--- src/rtl/local_ni_pkg.sv ---
// Shared types and sizing for the PE-to-router network interface.
package local_ni_pkg;

    localparam int ADDR_W    = 8;
    localparam int FLIT_W    = 32;
    localparam int PAY_W     = FLIT_W - ADDR_W;
    localparam int RTR_DEPTH = 4;
    localparam int EJ_DEPTH  = 4;
    localparam int CR_W      = $clog2(RTR_DEPTH + 1);
    localparam int EJ_CW     = $clog2(EJ_DEPTH + 1);

    localparam int ERR_EJ_OVF   = 0;
    localparam int ERR_CR_OVF   = 1;
    localparam int ERR_MISROUTE = 2;

    typedef struct packed {
        logic [ADDR_W-1:0] dest;
        logic [PAY_W-1:0]  payload;
    } flit_t;

    typedef enum logic {
        IDLE,
        HOLD
    } ni_state_e;

    function automatic flit_t make_flit(input logic [ADDR_W-1:0] dest,
                                        input logic [PAY_W-1:0]  payload);
        flit_t f;
        f.dest    = dest;
        f.payload = payload;
        return f;
    endfunction

endpackage

--- src/rtl/local_ni_if.sv ---
// PE/router handshake bundle of the network interface; names are from the NI's point of view.
interface local_ni_if;
    import local_ni_pkg::*;

    logic              tx_valid_i;
    logic              tx_ready_o;
    logic [ADDR_W-1:0] tx_dest_i;
    logic [PAY_W-1:0]  tx_data_i;
    logic [FLIT_W-1:0] inj_flit_o;
    logic              inj_valid_o;
    logic              inj_cr_i;
    logic [FLIT_W-1:0] ej_flit_i;
    logic              ej_valid_i;
    logic              ej_cr_o;
    logic              rx_valid_o;
    logic              rx_ready_i;
    logic [FLIT_W-1:0] rx_flit_o;

    modport slave (
        input  tx_valid_i, tx_dest_i, tx_data_i, inj_cr_i,
               ej_flit_i, ej_valid_i, rx_ready_i,
        output tx_ready_o, inj_flit_o, inj_valid_o, ej_cr_o,
               rx_valid_o, rx_flit_o
    );

    modport master (
        output tx_valid_i, tx_dest_i, tx_data_i, inj_cr_i,
               ej_flit_i, ej_valid_i, rx_ready_i,
        input  tx_ready_o, inj_flit_o, inj_valid_o, ej_cr_o,
               rx_valid_o, rx_flit_o
    );

endinterface

--- src/rtl/local_ni_fifo.sv ---
// First-word-fall-through FIFO; a simultaneous write and read is accepted even when full.
module local_ni_fifo #(
    parameter int DEPTH = 4,
    parameter int WIDTH = 32
) (
    input  logic                       clk,
    input  logic                       rst,
    input  logic                       wr_en_i,
    input  logic [WIDTH-1:0]           wr_data_i,
    input  logic                       rd_en_i,
    output logic [WIDTH-1:0]           rd_data_o,
    output logic                       full_o,
    output logic                       empty_o,
    output logic [$clog2(DEPTH+1)-1:0] count_o
);

    localparam int PTR_W = (DEPTH > 1) ? $clog2(DEPTH) : 1;
    localparam int CNT_W = $clog2(DEPTH + 1);

    logic [WIDTH-1:0] mem_q [DEPTH];
    logic [PTR_W-1:0] wr_ptr_q, wr_ptr_d;
    logic [PTR_W-1:0] rd_ptr_q, rd_ptr_d;
    logic [CNT_W-1:0] count_q, count_d;
    logic             do_wr, do_rd;

    function automatic logic [PTR_W-1:0] ptr_inc(input logic [PTR_W-1:0] p);
        return (p == PTR_W'(DEPTH - 1)) ? '0 : p + PTR_W'(1);
    endfunction

    assign full_o    = (count_q == CNT_W'(DEPTH));
    assign empty_o   = (count_q == '0);
    assign count_o   = count_q;
    assign rd_data_o = mem_q[rd_ptr_q];

    assign do_rd = rd_en_i && !empty_o;
    assign do_wr = wr_en_i && (!full_o || do_rd);

    always_comb begin
        wr_ptr_d = wr_ptr_q;
        rd_ptr_d = rd_ptr_q;
        count_d  = count_q;
        if (do_wr) wr_ptr_d = ptr_inc(wr_ptr_q);
        if (do_rd) rd_ptr_d = ptr_inc(rd_ptr_q);
        case ({do_wr, do_rd})
            2'b10:   count_d = count_q + CNT_W'(1);
            2'b01:   count_d = count_q - CNT_W'(1);
            default: count_d = count_q;
        endcase
    end

    always_ff @(posedge clk or posedge rst) begin
        if (rst) begin
            wr_ptr_q <= '0;
            rd_ptr_q <= '0;
            count_q  <= '0;
            for (int i = 0; i < DEPTH; i++) mem_q[i] <= '0;
        end else begin
            wr_ptr_q <= wr_ptr_d;
            rd_ptr_q <= rd_ptr_d;
            count_q  <= count_d;
            if (do_wr) mem_q[wr_ptr_q] <= wr_data_i;
        end
    end

endmodule

--- src/rtl/local_ni.sv ---
// Network interface between a PE and the router local port: credit-gated inject, buffered eject.
module local_ni
    import local_ni_pkg::*;
(
    input  logic              clk,
    input  logic              rst,
    input  logic [ADDR_W-1:0] my_addr_i,
    local_ni_if.slave         bus,
    output logic [CR_W-1:0]   credits_o,
    output logic [2:0]        err_o
);

    ni_state_e        state_q, state_d;
    flit_t            hold_q, hold_d;
    flit_t            inj_flit_q, inj_flit_d;
    logic             inj_valid_q, inj_valid_d;
    logic [CR_W-1:0]  credits_q, credits_d;
    logic [2:0]       err_q, err_d;
    logic             ej_cr_q;
    logic             launch, tx_ready, cr_ovf;

    flit_t            ej_flit, fifo_head;
    logic             fifo_full, fifo_empty, pop, ej_accept, ej_drop, misroute;
    logic [EJ_CW-1:0] fifo_count;

    // A launch needs a held flit and at least one free slot in the router buffer.
    always_comb begin
        state_d     = state_q;
        hold_d      = hold_q;
        inj_flit_d  = inj_flit_q;
        inj_valid_d = 1'b0;
        launch      = (state_q == HOLD) && (credits_q != '0);
        tx_ready    = 1'b0;
        case (state_q)
            IDLE: begin
                tx_ready = 1'b1;
                if (bus.tx_valid_i) begin
                    hold_d  = make_flit(bus.tx_dest_i, bus.tx_data_i);
                    state_d = HOLD;
                end
            end
            HOLD: begin
                tx_ready = launch;
                if (launch) begin
                    inj_flit_d  = hold_q;
                    inj_valid_d = 1'b1;
                    if (bus.tx_valid_i) hold_d = make_flit(bus.tx_dest_i, bus.tx_data_i);
                    else                state_d = IDLE;
                end
            end
            default: state_d = IDLE;
        endcase
    end

    always_comb begin
        credits_d = credits_q;
        cr_ovf    = 1'b0;
        if (launch && !bus.inj_cr_i) begin
            credits_d = credits_q - CR_W'(1);
        end else if (!launch && bus.inj_cr_i) begin
            if (credits_q == CR_W'(RTR_DEPTH)) cr_ovf = 1'b1;
            else                               credits_d = credits_q + CR_W'(1);
        end
    end

    // A write into a full FIFO survives only if the PE pops in the same cycle.
    assign ej_flit   = bus.ej_flit_i;
    assign pop       = !fifo_empty && bus.rx_ready_i;
    assign ej_accept = bus.ej_valid_i && (!fifo_full || pop);
    assign ej_drop   = bus.ej_valid_i && fifo_full && !pop;
    assign misroute  = ej_accept && (ej_flit.dest != my_addr_i);

    always_comb begin
        err_d               = err_q;
        err_d[ERR_EJ_OVF]   = err_q[ERR_EJ_OVF]   | ej_drop;
        err_d[ERR_CR_OVF]   = err_q[ERR_CR_OVF]   | cr_ovf;
        err_d[ERR_MISROUTE] = err_q[ERR_MISROUTE] | misroute;
    end

    local_ni_fifo #(
        .DEPTH (EJ_DEPTH),
        .WIDTH (FLIT_W)
    ) u_ej_fifo (
        .clk       (clk),
        .rst       (rst),
        .wr_en_i   (ej_accept),
        .wr_data_i (bus.ej_flit_i),
        .rd_en_i   (pop),
        .rd_data_o (fifo_head),
        .full_o    (fifo_full),
        .empty_o   (fifo_empty),
        .count_o   (fifo_count)
    );

    always_ff @(posedge clk or posedge rst) begin
        if (rst) begin
            state_q     <= IDLE;
            hold_q      <= '0;
            inj_flit_q  <= '0;
            inj_valid_q <= 1'b0;
            credits_q   <= CR_W'(RTR_DEPTH);
            err_q       <= '0;
            ej_cr_q     <= 1'b0;
        end else begin
            state_q     <= state_d;
            hold_q      <= hold_d;
            inj_flit_q  <= inj_flit_d;
            inj_valid_q <= inj_valid_d;
            credits_q   <= credits_d;
            err_q       <= err_d;
            ej_cr_q     <= pop;
        end
    end

    assert property (@(posedge clk) disable iff (rst)
        fifo_count <= EJ_CW'(EJ_DEPTH) && (fifo_full == (fifo_count == EJ_CW'(EJ_DEPTH))));

    assign bus.tx_ready_o  = tx_ready;
    assign bus.inj_flit_o  = inj_flit_q;
    assign bus.inj_valid_o = inj_valid_q;
    assign bus.ej_cr_o     = ej_cr_q;
    assign bus.rx_valid_o  = !fifo_empty;
    assign bus.rx_flit_o   = fifo_head;
    assign credits_o       = credits_q;
    assign err_o           = err_q;

endmodule

--- src/flat_wrapper.sv ---
// flat-port wrapper written by rule: the top's interface ports become plain ports
module local_ni_flat import local_ni_pkg::*;
  (clk, rst, my_addr_i, credits_o, err_o, bus_tx_valid_i, bus_tx_dest_i, bus_tx_data_i, bus_inj_cr_i, bus_ej_flit_i, bus_ej_valid_i, bus_rx_ready_i, bus_tx_ready_o, bus_inj_flit_o, bus_inj_valid_o, bus_ej_cr_o, bus_rx_valid_o, bus_rx_flit_o);
  local_ni_if bus_i ();
  input  logic clk;
  input  logic rst;
  input  logic [ADDR_W-1:0] my_addr_i;
  output logic [CR_W-1:0] credits_o;
  output logic [2:0] err_o;
  input wire logic [$bits(bus_i.tx_valid_i)-1:0] bus_tx_valid_i;
  input wire logic [$bits(bus_i.tx_dest_i)-1:0] bus_tx_dest_i;
  input wire logic [$bits(bus_i.tx_data_i)-1:0] bus_tx_data_i;
  input wire logic [$bits(bus_i.inj_cr_i)-1:0] bus_inj_cr_i;
  input wire logic [$bits(bus_i.ej_flit_i)-1:0] bus_ej_flit_i;
  input wire logic [$bits(bus_i.ej_valid_i)-1:0] bus_ej_valid_i;
  input wire logic [$bits(bus_i.rx_ready_i)-1:0] bus_rx_ready_i;
  output wire logic [$bits(bus_i.tx_ready_o)-1:0] bus_tx_ready_o;
  output wire logic [$bits(bus_i.inj_flit_o)-1:0] bus_inj_flit_o;
  output wire logic [$bits(bus_i.inj_valid_o)-1:0] bus_inj_valid_o;
  output wire logic [$bits(bus_i.ej_cr_o)-1:0] bus_ej_cr_o;
  output wire logic [$bits(bus_i.rx_valid_o)-1:0] bus_rx_valid_o;
  output wire logic [$bits(bus_i.rx_flit_o)-1:0] bus_rx_flit_o;
  assign bus_i.tx_valid_i = bus_tx_valid_i;
  assign bus_i.tx_dest_i = bus_tx_dest_i;
  assign bus_i.tx_data_i = bus_tx_data_i;
  assign bus_i.inj_cr_i = bus_inj_cr_i;
  assign bus_i.ej_flit_i = bus_ej_flit_i;
  assign bus_i.ej_valid_i = bus_ej_valid_i;
  assign bus_i.rx_ready_i = bus_rx_ready_i;
  assign bus_tx_ready_o = bus_i.tx_ready_o;
  assign bus_inj_flit_o = bus_i.inj_flit_o;
  assign bus_inj_valid_o = bus_i.inj_valid_o;
  assign bus_ej_cr_o = bus_i.ej_cr_o;
  assign bus_rx_valid_o = bus_i.rx_valid_o;
  assign bus_rx_flit_o = bus_i.rx_flit_o;
  local_ni u_core (.clk(clk), .rst(rst), .my_addr_i(my_addr_i), .bus(bus_i), .credits_o(credits_o), .err_o(err_o));
endmodule
--- config.mk ---
export PLATFORM = asap7
export DESIGN_NAME = local_ni_flat
export DESIGN_NICKNAME = d
export VERILOG_FILES = /design/src/rtl/local_ni_pkg.sv /design/src/rtl/local_ni_if.sv /design/src/rtl/local_ni_fifo.sv /design/src/rtl/local_ni.sv /design/src/flat_wrapper.sv
export SDC_FILE = /design/constraint.sdc
export NUM_CORES = 1
export LEC_CHECK = 0
export BUFFER_PORTS_ARGS = -buffer_cell BUFx2_ASAP7_75t_R
export CORE_UTILIZATION = 30
export CORNER = TC
export CTS_BUF_LIST = BUFx2_ASAP7_75t_R
export DETAILED_ROUTE_END_ITERATION = 12
export SYNTH_ARGS = -nofsm -noshare
export SYNTH_HDL_FRONTEND = slang
export SYNTH_SLANG_ARGS = --single-unit
--- constraint.sdc ---
# times in ps, capacitances in fF
create_clock -name clk -period 953 [get_ports clk]
set_input_delay 190.6 -clock clk [delete_from_list [all_inputs] [get_ports clk]]
set_output_delay 190.6 -clock clk [all_outputs]
set_load 3 [all_outputs]
==> metrics.cfg, run 1 <==
[clock_network]
cts_setup_buffers = 0
clk_latency_ps = 101
postCtsHoldBufs = 0
ctsHtreeMaxLevel = 2
cts_root_buffer = BUFx2
cts_buffer_depth = 3
clk_pin_slew_ps = 26
cts_tree = done
clock_sinks = 208
postCtsResizedCells = 0
cts_made_buffers = 40

[global_route]
grt_util_m4_pct = 2.98
grt_max_degree = 131
grt_pass1_wl_um = 5340
busiest_layer = M2
grt_overflow_total = 0
grt_pass1_vias = 9764
grt_use_m3_pct = 12.9
grt_use_m2_pct = 15.7
track_usage_pct = 6.83

[floorplan]
io_pins = 152
fp.dieW_um = 24.7
rows = 83
initial_core_util_pct = 30.4
dieArea_um2 = 608
core_area_um2 = 507
die_height_um = 24.7

[synthesis]
netlist.area_leader.share_pct = 51.2
synth.avg_cell_area_um2 = 0.146
synthesis.area_um2 = 154
yosysMostFrequentCell = OA21x2
synth.cells.most_frequent = 228 x OA21x2, 208 x DFFASRHQNx1, 170 x NAND2x1, 147 x INVx1, 135 x AO21x1
synth-main-ff-cell = DFFASRHQNx1
synth-seq-cells = 208
synth_cell_type_count = 32
yosysTopAreaCell = DFFASRHQNx1
yosysSeqAreaShare_pct = 51.2
postSynth.asyncResetShare_pct = 100
ys_warn_count = 1
synth_area_leaders = DFFASRHQNx1 51%, OA21x2 15%, NAND2x1 9.7%
syn_inst = 1055

[placement]
gp_congestion = 0.535
dp.final_hpwl_um = 2070
dpl_cell_area_um2 = 172
portBuffers = 151

[final_layout]
multi_input_area_um2 = 60.7
area_growth_pct = 14.9
nFillCells = 2444
ff_latch_area_um2 = 78.8
drive_gt1_share_pct = 36.9
nets = 1465
num_antenna_cells = 0
fin_area_um2 = 177

[timing]
fin_crit_sh_pct = 65.2
final_max_slew_viol_count = 54
fmax_mhz = 1610
setup_viol_count_final = 0
period_minus_slack_ps = 621
grt_setup_unrepaired = false
finalHoldViolCount = 0
fin_tns_setup_ps = 0
relSlewSlack_pct = -19.7
tightest_slew_ps = 383
whs_ps = 55.0
fin_skew_ps = 10.3

[worst_setup_path]
startpoint_type = flop
path_cells = BUFx10 -> OA211x2 -> AO21x1 -> BUFx2
r2r_slack_ps = 516
crit_slowest_cell = OA211x2
crit_path_max_fanout = 130
cp.required_ps = 762
rr_endpoint = u_core.u_ej_fifo.mem_q[4]
critical_path_class = reg -> out
max_stage_delay_ps = 83
critPathBufInv = 2
crit_arrival_ps = 431
end_kind = output port
r2r_cells = 5
rr_startpoint = u_core.u_ej_fifo.count_o[1]
critPathTopFamily = compound AO/OA/AOI/OAI gates

[min_path]
holdCritStartpoint = u_core.err_o[1]
worstHoldPathType = reg -> reg
min_delay_worst_endpoint = u_core.err_o[1]
min_delay_path_depth = 1

[run_status]
violations = max-slew violations
status = finished, violations left

[pwr]
pwr-share-clk_pct = 11.8
p_int_mw = 0.862
leakage_nw = 111
power_switching_mw = 0.526
power_density_nw_per_um2 = 7840
power_mw = 1.39
switching_share_pct = 37.9
pwr-share-comb_pct = 52.0
seqPwrFrac_pct = 36.2
ir_drop_uv = 2370

[job]
max_cap_viol_count = 0

[routing]
via_per_inst = 6.63
drtAntennaViolNets = 0
route.detailed.drc = 0
drt_iter0_markers = 225
wl_per_cell_um = 2.16
vias = 10500
dr.pass1.iters = 4
wl_um = 3430

-- power by group through the flow --
stage / clock network, mW / logic [mW] / registers [mW]
2_1_floorplan: 0 / 0.627 / 0.501
3_3_place_gp: 0 / 0.721 / 0.510
3_5_place_dp: 0 / 0.725 / 0.511
4_1_cts: 0.169 / 0.727 / 0.503
5_1_grt: 0.180 / 0.762 / 0.510
6_report: 0.164 / 0.721 / 0.503
-- worst max-delay path by stage --
stage / startpoint / endpoint / slack (ps) / depth (start not counted)
5_1_grt: u_core.u_ej_fifo.rd_ptr_q[0] / bus_rx_flit_o[16] / 307 / 4
3_3_place_gp: bus_ej_valid_i / u_core.u_ej_fifo.mem_q[4] / 410 / 5
2_1_floorplan: rst / u_core.credits_o[2] / 366 / 1
4_1_cts: u_core.u_ej_fifo.rd_ptr_q[1] / bus_rx_flit_o[24] / 383 / 3
6_report: u_core.u_ej_fifo.rd_ptr_q[0] / bus_rx_flit_o[16] / 332 / 4
3_5_place_dp: bus_ej_valid_i / u_core.u_ej_fifo.mem_q[4] / 408 / 5
-- sequential cells by signal, summed over array words and instances, names as in the netlist --
register / cells
u_core.hold_q: 32
u_core.u_ej_fifo.mem_q: 128
u_core.state_q: 1
u_core.u_ej_fifo.wr_ptr_q: 2
u_core.bus.inj_valid_o: 1
u_core.bus.ej_cr_o: 1
u_core.u_ej_fifo.count_o: 3
u_core.credits_o: 3
u_core.err_o: 3
u_core.bus.inj_flit_o: 32
u_core.u_ej_fifo.rd_ptr_q: 2
-- metrics by stage --
stage | util (%) | worst slack [ps] | instances
floorplan | - | 366 | 1262
global placement | 33.9 | 410 | 1511
detailed placement | 33.9 | 408 | 1511
CTS | 34.9 | 383 | 1582
global route | 34.9 | 307 | 1582
finish | 34.9 | 332 | 1582
-- placed cells by master (no fill, tap or decap) --
master,n
OA222x2,1
AO31x2,1
TIEHIx1,208
BUFx10,2
OR5x1,2
AO21x2,1
OR4x1,3
AO21x1,134
NAND2x2,3
DFFASRHQNx1,208
INVx1,146
INVx5,1
BUFx2,211
OA211x2,34
OAI21x1,3
NOR2x1,2
XOR2x2,9
NAND2x1,170
INVx2,12
AND3x1,7
AND4x1,3
BUFx3,7
XNOR2x2,4
OR2x2,2
NAND3x1,1
AND3x4,1
AND2x2,4
OA31x2,1
OA21x2,228
AO221x1,1
OR3x1,5
AND2x4,1
-- layer usage --
layer	wire length, um	vias to the layer above	part of all wire (%)
M6	0	0	0
M2	1350	5945	40
M3	1590	534	46
M1	-	3899	-
M4	368	108	11
M7	0	-	0
M5	117	0	3.4
-- worst reg2reg max path: stages (launching register included) --
cell and delay (ps):
DFFASRHQNx1 99, NAND2x2 19, OA31x2 74, NAND2x1 123, BUFx3 62, OA21x2 41
-- cells by family (layout without fill, tap and decap cells) --
logic type             count (synthesis)  in the layout  share of synthesized area (%)
AO/OA/AOI/OAI                        404            404                           26.1
AND/OR/NAND/NOR                      204            204                           12.0
flip-flops                           208            208                           51.2
other                                  1            208                         0.0284
buffers and inverters                225            379                           9.43
XOR/XNOR                              13             13                           1.35
-- layout make-up --
cell class	count	share of cell area (%)
clock buffer	60	2.47
sequential	208	44.5
clock inverter	11	0.362
inverter	148	3.70
tie	208	5.14
multi-input combinational	621	34.3
tap	166	2.73
timing repair buffer	160	6.79
Power figures use the tool's default switching activity.
==> inputs of run 2 (changes only) <==
clock period = 500 ps   (was 953 ps; I/O delays follow)
==> run 2 against run 1 <==
Effect of this change: the run now ends clean; clock power increased by 95%; die area unchanged; sequential power rose by 92%; clock-buffer cell count grew 2; utilization is 0.21 points higher; largest power group unchanged.
==> metrics.cfg, run 2 (synthesized netlist as in run 1, its figures left out) <==
[worst_setup_path]
max_stage_delay_ps = 73  ; was 83 ps
cp.required_ps = 400  ; was 762 ps
path_cells = BUFx3 -> BUFx6f -> OA211x2 -> AO21x1 -> BUFx2  ; was BUFx10 -> OA211x2 -> AO21x1 -> BUFx2
end_kind = output port  ; unchanged
critPathTopFamily = buffers and inverters  ; was compound AO/OA/AOI/OAI gates
crit_arrival_ps = 373  ; was 431 ps
worst-path-stages = 5  ; was 4
crit_slowest_cell = DFFASRHQNx1  ; was OA211x2
r2r_slack_ps = 139  ; was 516 ps
critical_path_class = reg -> out  ; unchanged
critPathBufInv = 3  ; was 2
r2r_cells = 4  ; was 5
crit_path_max_fanout = 44  ; was 130
startpoint_type = flop  ; unchanged

[final_layout]
final_util_pct = 35.1  ; was 34.9%
final_common_cell = OA21x2  ; unchanged
layout_common_cells = 228 x OA21x2, 213 x BUFx2, 208 x DFFASRHQNx1, 208 x TIEHIx1, 170 x NAND2x1  ; was 228 x OA21x2, 211 x BUFx2, 208 x DFFASRHQNx1, 208 x TIEHIx1, 170 x NAND2x1
drive_gt1_share_pct = 37.3  ; was 36.9%
nets = 1473  ; was 1465
area_growth_pct = 15.6  ; was 14.9%
largest_reg_flops = 128  ; unchanged
num_antenna_cells = 0  ; unchanged
largest_register = u_core.u_ej_fifo.mem_q  ; unchanged
fin_area_um2 = 178  ; was 177 um^2

[timing]
fin_crit_sh_pct = 94.7
tightest_slew_ps = 218  ; was 383 ps
fin_tns_setup_ps = 0  ; unchanged
period_minus_slack_ps = 473
whs_ps = 9.84  ; was 55.0 ps
fmax_mhz = 2110
fin_skew_ps = 11.4  ; was 10.3 ps
grt_setup_unrepaired = false  ; unchanged
relSlewSlack_pct = 31.7  ; was -19.7%
setup_viol_count_final = 0  ; unchanged
finalHoldViolCount = 0  ; unchanged
final_max_slew_viol_count = 0  ; was 54

[clock_network]
cts_made_buffers = 41  ; was 40
clk_pin_slew_ps = 26  ; about the same
postCtsResizedCells = 0  ; unchanged
cts_tree = done  ; unchanged
cts_root_buffer = BUFx2  ; unchanged
clock_sinks = 208  ; unchanged
ctsHtreeMaxLevel = 2  ; unchanged
cts_buffer_depth = 3  ; unchanged
clk_latency_ps = 100  ; was 101 ps

[floorplan]
dieArea_um2 = 608  ; unchanged
initial_core_util_pct = 30.4  ; unchanged
core_area_um2 = 507  ; unchanged
io_pins = 152  ; unchanged
rows = 83  ; unchanged
die_height_um = 24.7  ; unchanged
fp.dieW_um = 24.7  ; unchanged

[placement]
dp.final_hpwl_um = 2140  ; was 2070 um
portBuffers = 151  ; unchanged
gp_congestion = 0.539  ; was 0.535
dpl_cell_area_um2 = 173  ; was 172 um^2

[min_path]
worstHoldPathType = in -> async  ; was reg -> reg

[routing]
drt_iter0_markers = 241  ; was 225
dr.pass1.iters = 4  ; unchanged
wl_per_cell_um = 2.15  ; was 2.16 um
drtAntennaViolNets = 0  ; unchanged
route.detailed.drc = 0  ; unchanged
wl_um = 3420  ; was 3430 um
vias = 10600  ; was 10500
wl_m4_um = 383  ; was 368 um
via_per_inst = 6.65  ; was 6.63
m3_length_um = 1580  ; was 1590 um
wl_m2_um = 1340  ; was 1350 um

[pwr]
power_mw = 2.66  ; was 1.39 mW
leakage_nw = 113  ; was 111 nW
power_density_nw_per_um2 = 14900  ; was 7840 nW/um^2
ir_drop_uv = 3760  ; was 2370 uV

[run_status]
status = completed  ; was finished, violations left

[job]
max_cap_viol_count = 0  ; unchanged

[global_route]
grt_max_degree = 99  ; was 131
grt_overflow_total = 0  ; unchanged
grt_pass1_vias = 9801  ; was 9764
grt_pass1_wl_um = 5300  ; was 5340 um
track_usage_pct = 6.77  ; was 6.83%

-- run 2: changes by cell type in the layout (fill, tap and decap cells not counted), sizes merged --
cell  delta
BUF      +9
-- run 2: metal layers --
layer | part of all wire [%] | GRT usage, %
M3 | 46 | 12.8
M4 | 11 | 2.95
M5 | 3.5 | 1.97
M2 | 39 | 15.6
M7 | 0 | 0
M6 | 0 | 0
-- run 2: worst paths after layout --
path	startpoint	endpoint
hold / removal	rst	u_core.bus.inj_valid_o
setup reg to reg	u_core.u_ej_fifo.wr_ptr_q[0]	u_core.u_ej_fifo.mem_q[77]
min in group clk	bus_tx_valid_i	u_core.state_q
setup / recovery	u_core.u_ej_fifo.rd_ptr_q[0]	bus_rx_flit_o[22]
hold reg to reg	u_core.err_o[0]	u_core.err_o[0]
max in group asynchronous	rst	u_core.u_ej_fifo.mem_q[72]
-- run 2: worst register-to-register path: stages (launching register included) --
cell and delay [ps]:
DFFASRHQNx1 84, INVx1 20, AND2x2 71, NAND2x2 105, OA21x2 58
-- run 2: cell type report --
type                    count  area, um^2
tie cells                 208        9.10
fillers                  2444         329
flip-flops and latches    208        78.8
clock inverters            11       0.671
clock buffers              62        4.52
well taps                 166        4.84
repair buffers            167        12.9
inverters                 148        6.55
multi-input cells         621        60.7
-- run 2: what timing repair did --
action                     CTS  global route
hold endpoints to repair     0             0
hold buffers                 0             0
setup endpoints to repair    0            18
setup buffers                0             2
-- run 2: where the power goes --
group          switching, mW  internal [mW]
clock                  0.191          0.127
sequential             0.138          0.828
combinational          0.679          0.697
-- run 2: through the flow --
step / worst slack, ps / std cells
final: 26.7 / 1591
after global routing: 7.13 / 1591
after CTS: 10.1 / 1589
after detailed placement: 128 / 1516
after global placement: 132 / 1516
after floorplan: 3.64 / 1262
==> inputs of run 3 (changes only) <==
SETUP_SLACK_MARGIN = 50.0   (was unset)
SYNTH_HIERARCHICAL = 1   (was unset)
SYNTH_MINIMUM_KEEP_SIZE = 0   (was unset)
==> run 3 against run 2 <==
Effect of this change: first-iteration DRC count decreased by 16%; via count increased by 1.7%; sequential cell count unchanged; synthesized cell count increased by 3.4%; fmax increased by 9.1%; critical path type unchanged; total power increased by 4.3%; die area increased by 0.16%; wire length increased by 1.7%; synthesized area increased by 0.17%; largest cell class unchanged; combinational power increased by 5%; final cell count increased by 2.5%; largest power group unchanged.
==> metrics.cfg, run 3 <==
[floorplan]
core_area_um2 = 507  ; unchanged
dieArea_um2 = 609  ; was 608 um^2
rows = 83  ; unchanged
initial_core_util_pct = 30.4  ; about the same
die_height_um = 24.7  ; about the same
io_pins = 152  ; unchanged
fp.dieW_um = 24.7  ; about the same

[synthesis]
synthesis.area_um2 = 154  ; about the same
ys_warn_count = 34  ; was 1
synth-main-ff-cell = DFFASRHQNx1  ; unchanged
postSynth.asyncResetShare_pct = 100  ; unchanged
syn_inst = 1091  ; was 1055
synth-seq-cells = 208  ; unchanged
yosysTopAreaCell = DFFASRHQNx1  ; unchanged
synth.cells.most_frequent = 208 x DFFASRHQNx1, 195 x OA21x2, 178 x INVx1, 136 x AO21x1, 101 x NAND2x1  ; was 228 x OA21x2, 208 x DFFASRHQNx1, 170 x NAND2x1, 147 x INVx1, 135 x AO21x1
yosysMostFrequentCell = DFFASRHQNx1  ; was OA21x2
synth_area_leaders = DFFASRHQNx1 51%, OA21x2 13%, AO21x1 7.7%  ; was DFFASRHQNx1 51%, OA21x2 15%, NAND2x1 9.7%
yosysSeqAreaShare_pct = 51.1  ; was 51.2%
synth_cell_type_count = 31  ; was 32
synth.avg_cell_area_um2 = 0.141  ; was 0.146 um^2
netlist.area_leader.share_pct = 51.1  ; was 51.2%

[timing]
fin_tns_setup_ps = 0  ; unchanged
relSlewSlack_pct = 25.8  ; was 31.7%
final_max_slew_viol_count = 0  ; unchanged
grt_setup_unrepaired = true  ; was false
fmax_mhz = 2310  ; was 2110 MHz
fin_skew_ps = 10.9  ; was 11.4 ps
period_minus_slack_ps = 434  ; was 473 ps
tightest_slew_ps = 237  ; was 218 ps
setup_viol_count_final = 0  ; unchanged
finalHoldViolCount = 0  ; unchanged
fin_crit_sh_pct = 86.8  ; was 94.7%
whs_ps = 14.8  ; was 9.84 ps

[placement]
post-place-cells = 1556  ; was 1516
dp.final_hpwl_um = 2240  ; was 2140 um
gp_congestion = 0.534  ; was 0.539
portBuffers = 151  ; unchanged

[min_path]
worstHoldPathType = in -> reg  ; was in -> async

[worst_setup_path]
startpoint_type = flop  ; unchanged
r2r_cells = 9  ; was 4
cp.required_ps = 400  ; about the same
crit_slowest_cell = DFFASRHQNx1  ; unchanged
end_kind = output port  ; unchanged
r2r_slack_ps = 78  ; was 139 ps
crit_arrival_ps = 334  ; was 373 ps
crit_path_end = bus_rx_flit_o[31]  ; was bus_rx_flit_o[22]
crit_path_max_fanout = 29  ; was 44
crit_start = u_core/u_ej_fifo/rd_ptr_q[0]  ; was u_core.u_ej_fifo.rd_ptr_q[0]
rr_startpoint = u_core/u_ej_fifo/count_o[0]  ; was u_core.u_ej_fifo.wr_ptr_q[0]
rr_endpoint = u_core/u_ej_fifo/mem_q[35]  ; was u_core.u_ej_fifo.mem_q[77]
max_stage_delay_ps = 61  ; was 73 ps
path_cells = BUFx6f -> BUFx4f -> NAND2x1 -> OA211x2 -> AO21x1 -> BUFx2  ; was BUFx3 -> BUFx6f -> OA211x2 -> AO21x1 -> BUFx2
critical_path_class = reg -> out  ; unchanged

[job]
max_cap_viol_count = 0  ; unchanged

[global_route]
grt_max_degree = 79  ; was 99
grt_pass1_vias = 9952  ; was 9801
track_usage_pct = 6.78  ; was 6.77%
grt_pass1_wl_um = 5350  ; was 5300 um
grt_overflow_total = 0  ; unchanged

[clock_network]
clock_sinks = 208  ; unchanged
cts_buffer_depth = 3  ; unchanged
cts_root_buffer = BUFx2  ; unchanged
ctsHtreeMaxLevel = 2  ; unchanged
cts_made_buffers = 40  ; was 41
clk_pin_slew_ps = 29  ; was 26 ps
cts_tree = done  ; unchanged
clk_latency_ps = 101  ; was 100 ps

[final_layout]
final_util_pct = 35.5  ; was 35.1%
nets = 1516  ; was 1473
nFillCells = 2450  ; was 2444
drive_gt1_share_pct = 34.6  ; was 37.3%
final_common_cell = BUFx2  ; was OA21x2
largest_register = u_core/u_ej_fifo/mem_q  ; was u_core.u_ej_fifo.mem_q
largest_reg_flops = 128  ; unchanged
num_antenna_cells = 0  ; unchanged
stdcell_count = 1630  ; was 1591
layout_common_cells = 210 x BUFx2, 208 x DFFASRHQNx1, 208 x TIEHIx1  ; was 228 x OA21x2, 213 x BUFx2, 208 x DFFASRHQNx1, 208 x TIEHIx1, 170 x NAND2x1
area_growth_pct = 16.6  ; was 15.6%

[routing]
dr.pass1.iters = 4  ; unchanged
drtAntennaViolNets = 0  ; unchanged
wl_m2_um = 1340  ; about the same
m3_length_um = 1660  ; was 1580 um
wl_um = 3480  ; was 3420 um
route.detailed.drc = 0  ; unchanged
wl_per_cell_um = 2.14  ; was 2.15 um
wl_m4_um = 323  ; was 383 um
vias = 10800  ; was 10600
via_per_inst = 6.61  ; was 6.65
drt_iter0_markers = 202  ; was 241

[pwr]
leakage_nw = 115  ; was 113 nW
ir_drop_uv = 3700  ; was 3760 uV
power_mw = 2.77  ; was 2.66 mW
power_density_nw_per_um2 = 15400  ; was 14900 nW/um^2

[run_status]
status = completed  ; unchanged

## run 3: cell count changes after synthesis, sizes merged, moves of 2 or more
cell,previous run,this run
NAND2,173,103
OR3,5,72
INV,148,183
NOR2,2,37
OA21,228,195
AND2,5,3
AND3,8,10
## run 3: how the worst min path moves through the flow
stage	end	start	depth (start not counted)	slack [ps]
after floorplan	u_core/err_o[0]	u_core/err_o[0]	1	53
after global placement	u_core/err_o[0]	u_core/err_o[0]	1	57
after detailed placement	u_core/err_o[0]	u_core/err_o[0]	1	57
after CTS	u_core/err_o[0]	bus_ej_valid_i	3	8
after global routing	u_core/hold_q[18]	bus_tx_data_i[18]	2	0.07
final	u_core/err_o[0]	bus_ej_valid_i	3	15
## run 3: per-stage QoR
stage                     instance area [um^2]  worst slack (ps)
after CTS                                  179              50.9
after global placement                     174              94.4
after detailed placement                   174              90.6
after global routing                       180              48.4
after floorplan                            163               114
final                                      180              66.2
## run 3: critical path: cells and delay by family (launching register included)
kind	cells	cell delay [ps]
buffers and inverters	3	92
flip-flops	1	61
AND/OR/NAND/NOR	1	14
AO/OA/AOI/OAI	2	63
## run 3: layout make-up
class / count / area [um^2] / share of cell area, %
Clock inverter: 10 / 0.904 / 0.502
Timing Repair Buffer: 176 / 14.0 / 7.79
Tap cell: 166 / 4.84 / 2.69
Tie cell: 208 / 9.10 / 5.06
Multi-Input combinational cell: 621 / 59.8 / 33.2
Inverter: 183 / 8.24 / 4.58
Sequential cell: 208 / 78.8 / 43.8
Clock buffer: 58 / 4.23 / 2.35
## run 3: kinds of logic after synthesis
logic type / Yosys count / share of synthesized area [%]
compound gates: 370 / 23.5
xor+xnor: 14 / 1.46
other cells: 2 / 0.0567
simple gates: 237 / 13.7
buf+inv: 260 / 10.2
flops: 208 / 51.1
## run 3: repair_timing
action                                 CTS  global route
setup endpoints to repair               32            31
gates cloned                             0             1
setup buffers                            0             4
hold buffers                             0             1
endpoints found under the hold margin    0             1
resized for setup                        9            11
## run 3: power by group
part	leakage, nW	internal [mW]	total, mW	switching, mW
logic	71.7	0.731	1.45	0.721
registers	39.0	0.867	1.01	0.142
clock network	4.66	0.121	0.313	0.193
## run 3: layer usage
layer  GRT usage (%)  share of wire, %
M2              15.2                39
M4              2.46               9.3
M6                 0                 0
M7                 0                 0
M3              13.4                48
M5              2.28               4.5
